**config.mk**
```make
export PLATFORM = ihp-sg13g2
export DESIGN_NAME = store_unit
export DESIGN_NICKNAME = d
export VERILOG_FILES = /design/src/rtl/store_unit.sv
export SDC_FILE = /design/constraint.sdc
export NUM_CORES = 1
export LEC_CHECK = 0
export BUFFER_PORTS_ARGS = -buffer_cell sg13g2_buf_4
export CORE_ASPECT_RATIO = 1.1
export CORE_MARGIN = 22
export CORE_UTILIZATION = 40
export CTS_CLUSTER_SIZE = 7
export DETAILED_ROUTE_END_ITERATION = 8
export PLACE_DENSITY = 0.66
export SLEW_MARGIN = 20
export SYNTH_ARGS = -nofsm -noshare
export SYNTH_HDL_FRONTEND = slang
export SYNTH_SLANG_ARGS = --single-unit
```
**constraint.sdc**
```tcl
create_clock -name clk -period 3.3 [get_ports clk]
set_input_delay 0.66 -clock clk [delete_from_list [all_inputs] [get_ports clk]]
set_output_delay 0.66 -clock clk [all_outputs]
set_load 0.005 [all_outputs]
```
**src/rtl/store_unit.sv**
```systemverilog
// rtl/store_unit.sv - store lane steering and write-port sequencer for sb/sh/sw
// Optional STORE_SPLIT_EN: cross-word stores become two aligned writes instead of being rejected.
module store_unit #(
    parameter int ADDR_W = 32
) (
    input  logic              clk,
    input  logic              reset,
    input  logic              req_valid,
    output logic              req_ready,
    input  logic [2:0]        StoreTypeM,
    input  logic [ADDR_W-1:0] addrM,
    input  logic [31:0]       WriteDataM,
    output logic              mem_we,
    output logic [ADDR_W-1:0] mem_addr,
    output logic [3:0]        mem_be,
    output logic [31:0]       mem_wdata,
    input  logic              mem_ack,
    output logic              done,
    output logic              misaligned
);

    typedef enum logic [1:0] {
        IDLE = 2'd0,
        WR0  = 2'd1
`ifdef STORE_SPLIT_EN
        ,
        WR1  = 2'd2
`endif
    } state_t;

    state_t            r_state;
    logic              r_mem_we;
    logic [ADDR_W-1:0] r_mem_addr;
    logic [3:0]        r_mem_be;
    logic [31:0]       r_mem_wdata;
    logic              r_done;
    logic              r_misaligned;

    state_t            w_nxt_state;
    logic              w_nxt_we;
    logic [ADDR_W-1:0] w_nxt_addr;
    logic [3:0]        w_nxt_be;
    logic [31:0]       w_nxt_wdata;
    logic              w_nxt_done;
    logic              w_nxt_mis;

    logic [3:0]        w_mask;
    logic              w_legal;
    logic [7:0]        w_be8;
    logic              w_cross;
    logic [31:0]       w_wlo;
    logic [ADDR_W-1:0] w_base;

`ifdef STORE_SPLIT_EN
    logic [3:0]        r_hi_be;
    logic [31:0]       r_hi_wdata;
    logic [3:0]        w_nxt_hi_be;
    logic [31:0]       w_nxt_hi_wdata;
    logic [63:0]       w_d64;
    logic [31:0]       w_whi;

    assign w_d64 = {32'h0000_0000, WriteDataM} << {addrM[1:0], 3'b000};
    assign w_wlo = w_d64[31:0];
    assign w_whi = w_d64[63:32];
`else
    assign w_wlo = WriteDataM << {addrM[1:0], 3'b000};
`endif

    always_comb begin
        w_mask  = 4'b0000;
        w_legal = 1'b1;
        case (StoreTypeM)
            3'b000:  w_mask = 4'b0001;
            3'b001:  w_mask = 4'b0011;
            3'b010:  w_mask = 4'b1111;
            default: w_legal = 1'b0;
        endcase
    end

    assign w_be8   = {4'b0000, w_mask} << addrM[1:0];
    assign w_cross = |w_be8[7:4];
    assign w_base  = {addrM[ADDR_W-1:2], 2'b00};

    always_comb begin
        w_nxt_state = r_state;
        w_nxt_we    = r_mem_we;
        w_nxt_addr  = r_mem_addr;
        w_nxt_be    = r_mem_be;
        w_nxt_wdata = r_mem_wdata;
        w_nxt_done  = 1'b0;
        w_nxt_mis   = 1'b0;
`ifdef STORE_SPLIT_EN
        w_nxt_hi_be    = r_hi_be;
        w_nxt_hi_wdata = r_hi_wdata;
`endif
        case (r_state)
            IDLE: begin
                if (req_valid) begin
                    if (!w_legal) begin
                        w_nxt_done = 1'b1;
`ifndef STORE_SPLIT_EN
                    end else if (w_cross) begin
                        w_nxt_done = 1'b1;
                        w_nxt_mis  = 1'b1;
`endif
                    end else begin
                        w_nxt_state = WR0;
                        w_nxt_we    = 1'b1;
                        w_nxt_addr  = w_base;
                        w_nxt_be    = w_be8[3:0];
                        w_nxt_wdata = w_wlo;
`ifdef STORE_SPLIT_EN
                        w_nxt_hi_be    = w_be8[7:4];
                        w_nxt_hi_wdata = w_whi;
`endif
                    end
                end
            end
            WR0: begin
                if (mem_ack) begin
`ifdef STORE_SPLIT_EN
                    if (|r_hi_be) begin
                        // second half loads on the ack edge so mem_we never drops between halves
                        w_nxt_state = WR1;
                        w_nxt_addr  = r_mem_addr + ADDR_W'(4);
                        w_nxt_be    = r_hi_be;
                        w_nxt_wdata = r_hi_wdata;
                    end else begin
`endif
                        w_nxt_state = IDLE;
                        w_nxt_we    = 1'b0;
                        w_nxt_addr  = '0;
                        w_nxt_be    = 4'b0000;
                        w_nxt_wdata = 32'h0;
                        w_nxt_done  = 1'b1;
`ifdef STORE_SPLIT_EN
                    end
`endif
                end
            end
`ifdef STORE_SPLIT_EN
            WR1: begin
                if (mem_ack) begin
                    w_nxt_state = IDLE;
                    w_nxt_we    = 1'b0;
                    w_nxt_addr  = '0;
                    w_nxt_be    = 4'b0000;
                    w_nxt_wdata = 32'h0;
                    w_nxt_done  = 1'b1;
                end
            end
`endif
            default: begin
                w_nxt_state = IDLE;
                w_nxt_we    = 1'b0;
                w_nxt_addr  = '0;
                w_nxt_be    = 4'b0000;
                w_nxt_wdata = 32'h0;
            end
        endcase
    end

    always_ff @(posedge clk) begin
        if (reset) begin
            r_state      <= IDLE;
            r_mem_we     <= 1'b0;
            r_mem_addr   <= '0;
            r_mem_be     <= 4'b0000;
            r_mem_wdata  <= 32'h0;
            r_done       <= 1'b0;
            r_misaligned <= 1'b0;
`ifdef STORE_SPLIT_EN
            r_hi_be      <= 4'b0000;
            r_hi_wdata   <= 32'h0;
`endif
        end else begin
            r_state      <= w_nxt_state;
            r_mem_we     <= w_nxt_we;
            r_mem_addr   <= w_nxt_addr;
            r_mem_be     <= w_nxt_be;
            r_mem_wdata  <= w_nxt_wdata;
            r_done       <= w_nxt_done;
            r_misaligned <= w_nxt_mis;
`ifdef STORE_SPLIT_EN
            r_hi_be      <= w_nxt_hi_be;
            r_hi_wdata   <= w_nxt_hi_wdata;
`endif
        end
    end

    assign req_ready  = (r_state == IDLE);
    assign mem_we     = r_mem_we;
    assign mem_addr   = r_mem_addr;
    assign mem_be     = r_mem_be;
    assign mem_wdata  = r_mem_wdata;
    assign done       = r_done;
    assign misaligned = r_misaligned;

endmodule

```
== Word level (Yosys, flattened, before mapping) ==
Index checks and enable logic that the tools add are counted.

* Output and inout bits: 72
* Bits in registers: 73
* Word-level logic and storage cells: 56

* Shift operators: 2
* Eq/ne operators: 7
* Bitwise gates (word level): 3
* Reduce and logical (&&, ||, !) cells: 6
* Muxes and demuxes: 31

{| class="wikitable"
|+ Operators by type and width
! operator !! count
|-
| 2-to-1 mux 32 bit || 7
|-
| one-hot mux 32 bit (2 select lines) || 2
|-
| << shifter 32 x 5 -> 32 bit || 1
|-
| 2-to-1 mux 4 bit || 4
|-
| one-hot mux 4 bit (3 select lines) || 1
|-
| 2-to-1 mux 1 bit || 9
|-
| 2-to-1 mux 2 bit || 4
|-
| one-hot mux 4 bit (2 select lines) || 1
|-
| OR reduction 4 bit || 2
|-
| << shifter 4 x 2 -> 8 bit || 1
|-
| != test 2 bit, second input constant || 3
|-
| one-hot mux 1 bit (2 select lines) || 2
|-
| one-hot mux 2 bit (2 select lines) || 1
|-
| AND reduction 4 bit || 1
|-
| == test 3 x 1 -> 1 bit, second input constant || 1
|-
| == test 3 x 2 -> 1 bit, second input constant || 1
|-
| zero test 3 bit || 1
|-
| inverter 1 bit || 3
|-
| OR reduction 3 bit || 1
|-
| == test 2 x 1 -> 1 bit, second input constant || 1
|-
| zero test 2 bit || 1
|-
| != test 2 x 1 -> 1 bit, second input constant || 1
|}

== Longest topological paths before layout ==
Gate-level depths: netlist of the first run.

* Word-level depth: 8
* Gate-level depth with buffers: 8
* Mapped depth without buffers: 4

== Least setup slack after synthesis of the first run ==
Ideal clock, no wire load.

* Path kind: input to register
* Start: in addrM[0]
* End: reg r_mem_be[0] (netlist: mem_be[0])
* Cell stages on the path: 8
* Setup time: 0.122 ns
* Path slack: 1.688 ns
* Buffers on the path: 4
* Arrival time: 1.490 ns
* Cells stage by stage: buf_8 > o21ai_1 > nand3_1 > buf_4 > nand3_1 > buf_8 > buf_16 > mux2_1

* Longest elaborated chain between the ends: 5
* Elaborated cells on any way between the ends: 8
* Classes of those cells: 1 x eq/ne; 1 x shift; 4 x mux; 2 x reduce/logical

{| class="wikitable"
|+ Ends and longest elaborated chain
! item !! line !! text
|-
| start: declaration || 11 || <nowiki>input logic [ADDR_W-1:0] addrM,</nowiki>
|-
| << shifter 4 x 2 -> 8 bit (*) || 80 || <nowiki>assign w_be8 = {4'b0000, w_mask} << addrM[1:0];</nowiki>
|-
| 2-to-1 mux 4 bit || 102 || <nowiki>end else if (w_cross) begin</nowiki>
|-
| 2-to-1 mux 4 bit || 99 || <nowiki>if (!w_legal) begin</nowiki>
|-
| 2-to-1 mux 4 bit || 98 || <nowiki>if (req_valid) begin</nowiki>
|-
| one-hot mux 4 bit (2 select lines) || 96 || <nowiki>case (r_state)</nowiki>
|-
| end signal: assignment || 180 || <nowiki>r_mem_be <= w_nxt_be;</nowiki>
|-
| end: declaration || 34 || <nowiki>logic [3:0] r_mem_be;</nowiki>
|}

Mark *: on every way between the ends. The rest lies on a longest branch, timed or not. The select of a mux whose other input is x is not followed.
A chain may end at the register's enable or synchronous reset.

== Worst setup path in the final report of the first run ==
* Start: in addrM[0]
* End: reg r_mem_addr[10] (netlist: mem_addr[10])

* Longest elaborated chain between the ends: 4

{| class="wikitable"
|+ Ends and longest elaborated chain
! item !! line !! text
|-
| << shifter 4 x 2 -> 8 bit || 80 ||
|-
| OR reduction 4 bit || 81 || <nowiki>assign w_cross = |w_be8[7:4];</nowiki>
|-
| != test 2 bit (no source line) || - ||
|-
| AND reduction 4 bit (no source line) || - ||
|-
| end signal: assignment || 179 || <nowiki>r_mem_addr <= w_nxt_addr;</nowiki>
|-
| end: declaration || 33 || <nowiki>logic [ADDR_W-1:0] r_mem_addr;</nowiki>
|}

No other way between the ends.

==> results by group, run 1 <==
Outcome
  – Status: finished with violations
  – Violated checks: fanout limit

Floorplan
  – Tap Count: 0
  – CORE AREA: about 16000 sq um
  – Die Ht: 180 microns
  – Die area: between 30000 and 40000 sq um
  – # rows: 35
  – # IOs: 143
  – Die X: around 170 microns
  – Initial Util: 0.411

Synth
  – Simple-gate portion of the synthesized area: 0.170
  – Synth top cells by count: dfrbpq_1 (69), inv_1 (47), o21ai_1 (43)
  – Area of the mapped netlist: around 6700 sq um
  – Post-synth cell types: 25
  – Post-synthesis mux area share: 0.121
  – Primary FF master, synth: dfrbpq_1
  – Synth area leader: dfrbpq_1
  – Cell with the most instances after synthesis: dfrbpq_1
  – Top-area cell type share of the netlist area: 0.506
  – Compound-cell area share of the yosys netlist: 0.104
  – Synth warnings: 1
  – FF+latch count, synth: roughly 70
  – Syn Inst Count: just under 400
  – Seq/Total Area, Yosys: 0.506
  – Largest family of logic cells by synthesized area: simple AND/OR/NAND/NOR gates
  – Mean post-synth cell area: around 17 sq um
  – Top post-synthesis cells by area: dfrbpq_1 (51%), mux2_1 (8.2%), o21ai_1 (5.8%)
  – Xor/xnor cell area share of the yosys netlist: 0

Detailed routing
  – DRT Pass-1 Iters: 4
  – Routed len/inst: ~26 microns
  – DR DRC count: 0
  – Drt total wl: roughly 17 mm
  – Starting DRT DRC Count: 163
  – DR vias/cell: between 5 and 6
  – Vias: about 3300
  – Antenna viol nets, final: 0

Global route
  – First-pass GRT wire length: approximately 25 mm
  – Vias in the first global route: around 3600
  – Initial antenna violation count: 0
  – Metal3 GRT Util: 0.135
  – Metal4 Track Usage GR: 0
  – Largest net degree at the start of global routing: 17
  – Grt Metal2 use: 0.175
  – GRT busiest layer: Metal2
  – GRT Total Usage: 0.0765
  – Total grt overflow: 0

Cells and area
  – Area Overhead vs Synth: 43.3%
  – N_diodes: 0
  – Fin area: ~9600 sq um
  – Final net count: just under 700
  – Share of post-route cells with drive strength above 1: 0.252

CTS
  – CTS tree: built
  – Post-CTS sizing: 0
  – Hold buffer count at cts: 0
  – Worst-case clock buffer depth: 2
  – Root Driver: buf_4
  – Post-CTS Repair Setup Buffers: 0
  – Sink Count: between 60 and 70
  – H-Tree Depth: 4
  – Clock latency at the later pin of the worst-skew pair: approximately 330 ps
  – CTS clk-pin slew, worst paths: roughly 30 ps
  – Total CTS buffers: 17

Worst setup path
  – CP required: roughly 3500 ps
  – Reg-to-reg startpoint: r_state[0]
  – Critical path type: in2reg
  – Slack of the worst reg-to-reg path: 1720 ps
  – Most used cell along the critical path: buf_1
  – CP delay by family, top: buffers and inverters
  – R2r endpoint: mem_addr[10]
  – Critical-path top delay cell: nand4_1
  – Path depth of the worst reg2reg path: 7
  – CP Capture Type: flop
  – CP Buf/Inv Count: 4
  – CP cell instances: buf_4, buf_1, o21ai_1, nand3_1, nand4_1, buf_1, buf_1, o21ai_1
  – Worst-path maximum fanout: 8
  – Crit-path max cell delay: 370 ps
  – Arrival time at the worst endpoint: about 2000 ps
  – CP Launch Type: primary input

Timing
  – Finish-stage setup viols: 0
  – Period utilization: 0.561
  – Unrepaired setup endpoints after global routing: no
  – Max Freq: 540 MHz
  – TNS Setup: 0 ps
  – Final hold vios: 0
  – Fin crit period: 1850 ps
  – Slew HR: 0.847
  – Hold slack: between 300 and 400 ps
  – Slew @ Worst Pin: roughly 380 ps
  – Final Max Slew Viols: 0
  – Clock Skew: roughly 2.9 ps
  – Max-fanout violation count: 1

Place
  – I/O Buffers: between 100 and 150
  – GPL Wtd Cong: a little over 0.6
  – Placed cell areas: roughly 9100 sq um
  – Detailed placement HPWL: between 10 and 15 mm

Pwr
  – Peak supply drop: just under 4 mV
  – Leakage: 484 nW
  – Switching portion of total power: 0.176
  – Final Power: slightly above 2 mW
  – P_int: ~1.7 mW
  – P per Cell Area: between 200 and 250 nW/um^2
  – Comb power frac: 0.109
  – Net Sw Power: 0.355 mW
  – Sequential Power Share: 0.584
  – Clock share of power: 0.307

Min path
  – Hold Path Class: reg2reg
  – Hold Crit Depth: 2
  – Hold_sp: mem_addr[29]
  – Hold EP: mem_addr[29]

Job
  – Max-cap viol count: 0
[power groups by stage]
stage,Sequential [mW],Combinational [mW],Clock [mW]
floorplan,1.19,0.116,0
global placement,1.19,0.219,0
detailed placement,1.19,0.220,0
CTS,1.18,0.221,0.640
global route,1.18,0.241,0.676
finish,1.18,0.221,0.619
[cell families (layout without fill, tap and decap cells)]
logic type | after synthesis | in the layout
AND/OR/NAND/NOR | 122 | 122
buffers and inverters | 82 | 255
AO/OA/AOI/OAI | 74 | 74
flip-flops | 69 | 69
multiplexers | 37 | 37
other | 2 | 71
[routing by layer]
layer	wire, microns	share of wire
Metal5	0	0
Metal4	332	0.020
Metal3	8420	0.51
Metal2	7820	0.47
[state kept, by name (all words and copies together), names as in the netlist]
signal	count
r_state	1
mem_wdata	32
mem_be	4
misaligned	1
done	1
mem_addr	30
[final cells by class]
class | instances | area (sq um)
fill | 890 | 6690
sequential | 69 | 3380
multi-input combinational | 233 | 2640
timing repair buffer | 180 | 2320
tie | 71 | 515
clock buffer | 17 | 392
inverter | 47 | 256
clock inverter | 11 | 59.9
[layout by cell type, fill, tap and decap left out]
cell type  count
nand2_1       16
tielo          2
a21o_1         2
nor2_1         4
inv_1         58
nor3_1         6
o21ai_1       43
nor4_2         1
tiehi         69
and2_1        11
buf_1         40
mux4_1         7
nor2b_1       21
nand3b_1       9
nand3_1       42
dfrbpq_1      69
mux2_1        30
a21oi_1       20
nand4_1       11
buf_8         16
nor4_1         1
a22oi_1        9
buf_4        141
[stage by stage]
| step | setup slack [ps] | utilization | cells |
|---|---|---|---|
| after floorplan | 1690 | - | 455 |
| after global placement | 1230 | 0.561 | 600 |
| after detailed placement | 1150 | 0.561 | 600 |
| after CTS | 1490 | 0.589 | 628 |
| after global routing | 1340 | 0.589 | 628 |
| final | 1450 | 0.589 | 628 |
[worst max path at each step]
stage / startpoint / end / slack (ps) / cells past startpoint
after floorplan: addrM[0] / mem_be[0] / 1690 / 8
after global placement: addrM[0] / mem_addr[6] / 1230 / 8
after detailed placement: addrM[0] / mem_addr[5] / 1150 / 8
after CTS: addrM[0] / mem_addr[5] / 1490 / 8
after global routing: addrM[0] / mem_addr[6] / 1340 / 8
final: addrM[0] / mem_addr[10] / 1450 / 8
[worst min-delay path, cell delays in order, from the launching register on]
cell,delay (ps)
dfrbpq_1,180
inv_1,30
o21ai_1,50
No activity file was read; power rests on OpenSTA's default activity.
==> inputs of run 2 (changes only) <==
Settings changed: PLACE_DENSITY 0.66 to 0.69.
Clock period 3.3 ns to 1.5 ns, I/O delays scaled along.
==> run 2 against run 1 <==
The flow still finishes with violations (fanout limit). Routed wire length grew 2.9%. Final area is 1.2% higher. Clock skew is essentially flat. Highest routed layer unchanged.
==> results by group, run 2 (synthesis results as in run 1) <==
Floorplan
  – Die X: about 170 microns
  – Die area: 30000 sq um
  – # rows: 35
  – Tap Count: 0
  – Die Ht: 180 microns
  – # IOs: about 140
  – CORE AREA: roughly 16000 sq um
  – Initial Util: 0.411

Global route
  – Vias in the first global route: ~3600
  – Initial antenna violation count: 0
  – GRT Total Usage: 0.0783
  – Total grt overflow: 0
  – Largest net degree at the start of global routing: 17
  – First-pass GRT wire length: about 26 mm

Job
  – Max-cap viol count: 0

Cells and area
  – Most frequent cells in the layout: buf_4 (143), dfrbpq_1 (69), tiehi (69)
  – Multi-input gate area: around 2600 sq um
  – Final net count: ~700
  – N_diodes: 0
  – Area Overhead vs Synth: 45.0%
  – Sequential Area: approximately 3400 sq um
  – Fillers: 864
  – Share of post-route cells with drive strength above 1: 0.261
  – Max FFs per register: 32
  – Commonest non-fill, non-tap cell in the layout: buf_4

CTS
  – Total CTS buffers: 17
  – Clock latency at the later pin of the worst-skew pair: about 330 ps
  – Root Driver: buf_4
  – Worst-case clock buffer depth: 2
  – Post-CTS Repair Setup Buffers: 0
  – Hold buffer count at cts: 0
  – Post-CTS sizing: 0
  – CTS clk-pin slew, worst paths: 30 ps
  – CTS tree: built
  – Sink Count: 69
  – H-Tree Depth: 4

Place
  – I/O Buffers: between 100 and 150
  – Detailed placement HPWL: roughly 14 mm
  – GPL Wtd Cong: 0.596

Worst setup path
  – Slack of the worst reg-to-reg path: 290 ps
  – CP Capture Type: flop
  – Path depth of the worst reg2reg path: 7
  – Worst-path maximum fanout: 8
  – CP required: ~1700 ps
  – CP Launch Type: flop
  – R2r endpoint: mem_addr[24]
  – Arrival time at the worst endpoint: approximately 1400 ps
  – Critical path type: reg2reg
  – Reg-to-reg startpoint: r_state[0]

Timing
  – Unrepaired setup endpoints after global routing: no
  – Final Max Slew Viols: 0
  – Fin crit period: 1210 ps
  – TNS Setup: 0 ps
  – Hold slack: between 100 and 150 ps
  – Max Freq: around 830 MHz
  – Period utilization: 0.808
  – Final hold vios: 0
  – Finish-stage setup viols: 0
  – Clock Skew: ~3.4 ps
  – Slew HR: 0.878
  – Slew @ Worst Pin: 305 ps
  – Max-fanout violation count: 1

Detailed routing
  – Drt total wl: about 17 mm
  – DR DRC count: 0
  – Routed len/inst: around 27 microns
  – Metal2 WL: around 8.4 mm
  – Antenna viol nets, final: 0
  – DRT Pass-1 Iters: 4
  – DR vias/cell: roughly 5.3
  – Vias: between 3000 and 4000
  – Starting DRT DRC Count: around 130
  – Metal3 wire len: around 8.1 mm
  – Metal4 WL: 515 microns

Min path
  – Hold EP: mem_addr[7]
  – Hold_sp: addrM[7]
  – Hold Crit Depth: 3
  – Hold Path Class: in2reg

Outcome
  – Violated checks: fanout limit
  – Status: finished with violations

Pwr
  – Peak supply drop: around 9.5 mV
  – Leakage: 480 nW
  – P per Cell Area: ~460 nW/um^2
-- run 2: cell count changes in the layout (fill, tap and decap cells not counted) --
cell	before	now
buf_4	141	143
buf_2	0	4
buf_8	16	18
-- run 2: worst max path at each step --
| stage | from | to |
|---|---|---|
| after floorplan | addrM[0] | mem_be[0] |
| after global placement | addrM[1] | mem_wdata[11] |
| after detailed placement | req_valid | mem_addr[23] |
| after CTS | r_state[0] | mem_be[0] |
| after global routing | r_state[0] | mem_addr[23] |
| final | r_state[0] | mem_addr[24] |
-- run 2: report_power, final --
group | switching [mW] | internal (mW)
Clock | 0.539 | 0.824
Sequential | 0.0223 | 2.57
Combinational | 0.228 | 0.276
-- run 2: per-stage QoR --
| stage | cell area (sq um) | utilization | instances | total power, mW | setup slack (ps) |
|---|---|---|---|---|---|
| floorplan | 7180 | - | 455 | 2.87 | 248 |
| global placement | 9230 | 0.568 | 608 | 3.11 | 125 |
| detailed placement | 9230 | 0.568 | 608 | 3.12 | 100 |
| CTS | 9680 | 0.596 | 636 | 4.49 | 280 |
| global route | 9680 | 0.596 | 636 | 4.61 | 141 |
| finish | 9680 | 0.596 | 636 | 4.46 | 289 |
-- run 2: final cells by class --
class                   instances  area share
clock inverters                11     0.00618
tie cells                      71      0.0532
multi-input cells             233       0.273
inverters                      47      0.0264
clock buffers                  17      0.0405
repair buffers                188       0.251
flip-flops and latches         69       0.349
-- run 2: per-layer routing --
layer | global-route usage | share of wire | vias to the layer above
Metal3 | 0.130 | 0.48 | 74
Metal1 | - | - | 1800
Metal5 | 0 | 0 | -
Metal4 | 0.00140 | 0.030 | 0
Metal2 | 0.189 | 0.49 | 1496
-- run 2: critical path, cell delays in order (launching register included) --
cell and delay [ps]:
dfrbpq_1 180, buf_1 170, nand2_1 180, nand4_1 90, buf_4 120, buf_1 140
buf_4 160, o21ai_1 60
==> inputs of run 3 (changes only) <==
Clock period 1.5 ns to 1 ns, I/O delays scaled along.
==> run 3 against run 2 <==
The flow still finishes with violations (fanout limit). Worst setup slack got worse by 240 ps. Final area grew 8.3%. Sequential share of layout area decreased by 2.6 points. Sequential power is 50% higher. Clock skew up 3.3 ps. Largest power group unchanged. Count of clock-buffer cells in the layout unchanged. Maximum frequency increased by 27%. Die area unchanged.
==> results by group, run 3 (synthesis results as in run 1) <==
Detailed routing
  – DR DRC count: 0
  – DR vias/cell: around 5.2
  – Starting DRT DRC Count: 152
  – Antenna viol nets, final: 0
  – DRT Pass-1 Iters: 4
  – Highest Signal Layer: Metal4
  – Metal2 WL: ~9 mm
  – Vias: 3457
  – Metal4 WL: between 300 and 400 microns
  – Routed len/inst: between 20 and 30 microns
  – Metal3 wire len: ~8 mm
  – Drt total wl: approximately 17 mm

Pwr
  – Peak supply drop: between 10 and 15 mV
  – Clock share of power: 0.298
  – Switching portion of total power: 0.177
  – Final Power: 6.88 mW
  – Comb power frac: 0.136
  – P_int: 5.66 mW
  – Net Sw Power: around 1.2 mW
  – P per Cell Area: between 600 and 700 nW/um^2
  – Sequential Power Share: 0.566
  – Leakage: between 400 and 500 nW

Place
  – Dpl cells: approximately 640
  – I/O Buffers: 140
  – Placed cell areas: a little under 10000 sq um
  – GPL Wtd Cong: ~0.6
  – Detailed placement HPWL: 14.5 mm
  – Worst slack, placed: -189 ps

Cells and area
  – Commonest non-fill, non-tap cell in the layout: buf_4
  – Most frequent cells in the layout: buf_4 (147), tiehi (69), dfrbpq_1 (68)
  – N_diodes: 0
  – Max FFs per register: 32
  – Share of post-route cells with drive strength above 1: 0.311
  – Final net count: around 730
  – Area Overhead vs Synth: 57.0%
  – Fin area: approximately 10000 sq um
  – Post-route insts no fill: around 670

CTS
  – Hold buffer count at cts: 0
  – Sink Count: 69
  – CTS tree: built
  – H-Tree Depth: 4
  – Total CTS buffers: 17
  – Root Driver: buf_4
  – CTS clk-pin slew, worst paths: ~30 ps
  – Worst-case clock buffer depth: 2
  – Clock latency at the later pin of the worst-skew pair: 340 ps

Floorplan
  – Die area: ~30000 sq um
  – Die Ht: 180 microns
  – Tap Count: 0
  – Die X: 167 microns
  – CORE AREA: around 16000 sq um
  – Initial Util: 0.411
  – # IOs: around 140
  – # rows: 35

Worst setup path
  – CP required: ~1200 ps
  – CP Capture Type: flop
  – Arrival time at the worst endpoint: about 1200 ps
  – CP Launch Type: flop
  – Critical path type: reg2reg
  – Worst-path maximum fanout: 6

Global route
  – Largest net degree at the start of global routing: 17
  – Vias in the first global route: 3708
  – Total grt overflow: 0
  – GRT Total Usage: 0.0792
  – Initial antenna violation count: 0
  – First-pass GRT wire length: 26.2 mm

Timing
  – Unrepaired setup endpoints after global routing: yes
  – Period utilization: 0.954
  – Final hold vios: 0
  – Max-fanout violation count: 1
  – Hold slack: around 29 ps
  – Clock Skew: about 6.7 ps
  – Slew HR: 0.924
  – Fin crit period: around 950 ps
  – Slew @ Worst Pin: 191 ps
  – Final Max Slew Viols: 0
  – Finish-stage setup viols: 0
  – Max Freq: 1050 MHz
  – Setup WS post-layout: 45.5 ps

Outcome
  – Violated checks: fanout limit
  – Status: finished with violations

Job
  – Max-cap viol count: 0

Min path
  – Hold Path Class: in2reg
-- run 3: what timing repair did --
item | 4_1_cts | 5_1_grt
pin swaps | 5 | 5
gates resized for setup | 7 | 12
endpoints found under the setup margin | 55 | 63
hold endpoints to repair | 0 | 0
setup buffers | 3 | 3
-- run 3: per-stage QoR --
step / utilization / TNS, ps
floorplan: - / -2020
global placement: 0.607 / -8260
detailed placement: 0.607 / -10250
CTS: 0.639 / 0
global route: 0.645 / -63.6
finish: 0.645 / 0
-- run 3: path summary, 6_finish.rpt --
kind                     from           end  slack, ps  depth (start not counted)
hold reg to reg   mem_addr[8]   mem_addr[8]        300                          2
setup / recovery   r_state[0]  mem_wdata[8]         50                          6
setup reg to reg   r_state[0]  mem_wdata[8]         50                          6
hold / removal      addrM[29]  mem_addr[29]         30                          3
-- run 3: cell type report --
class,instances,area [sq um]
Timing Repair Buffer,223,3200
Fill cell,833,5780
Inverter,47,256
Sequential cell,69,3380
Clock inverter,11,59.9
Clock buffer,17,392
Multi-Input combinational cell,233,2670
Tie cell,71,515
-- run 3: layer usage --
| layer | GRT usage | vias to the layer above |
|---|---|---|
| Metal5 | 0 | - |
| Metal4 | 0 | 0 |
| Metal3 | 0.131 | 56 |
| Metal2 | 0.194 | 1532 |
| Metal1 | - | 1869 |
-- run 3: worst max-delay path, cell delays in order, from the launching register on --
cell and delay [ps]:
dfrbpq_2 190, nor2b_2 70, nand3_1 130, nand3_1 100, buf_8 110, buf_16 80
mux2_1 150
-- run 3: power by group through the flow --
stage	logic, mW	clock network (mW)	registers, mW
after floorplan	0.407	0	3.92
after global placement	0.885	0	3.93
after detailed placement	0.896	0	3.93
after CTS	0.910	2.10	3.89
after global routing	1.01	2.22	3.89
final	0.936	2.05	3.89
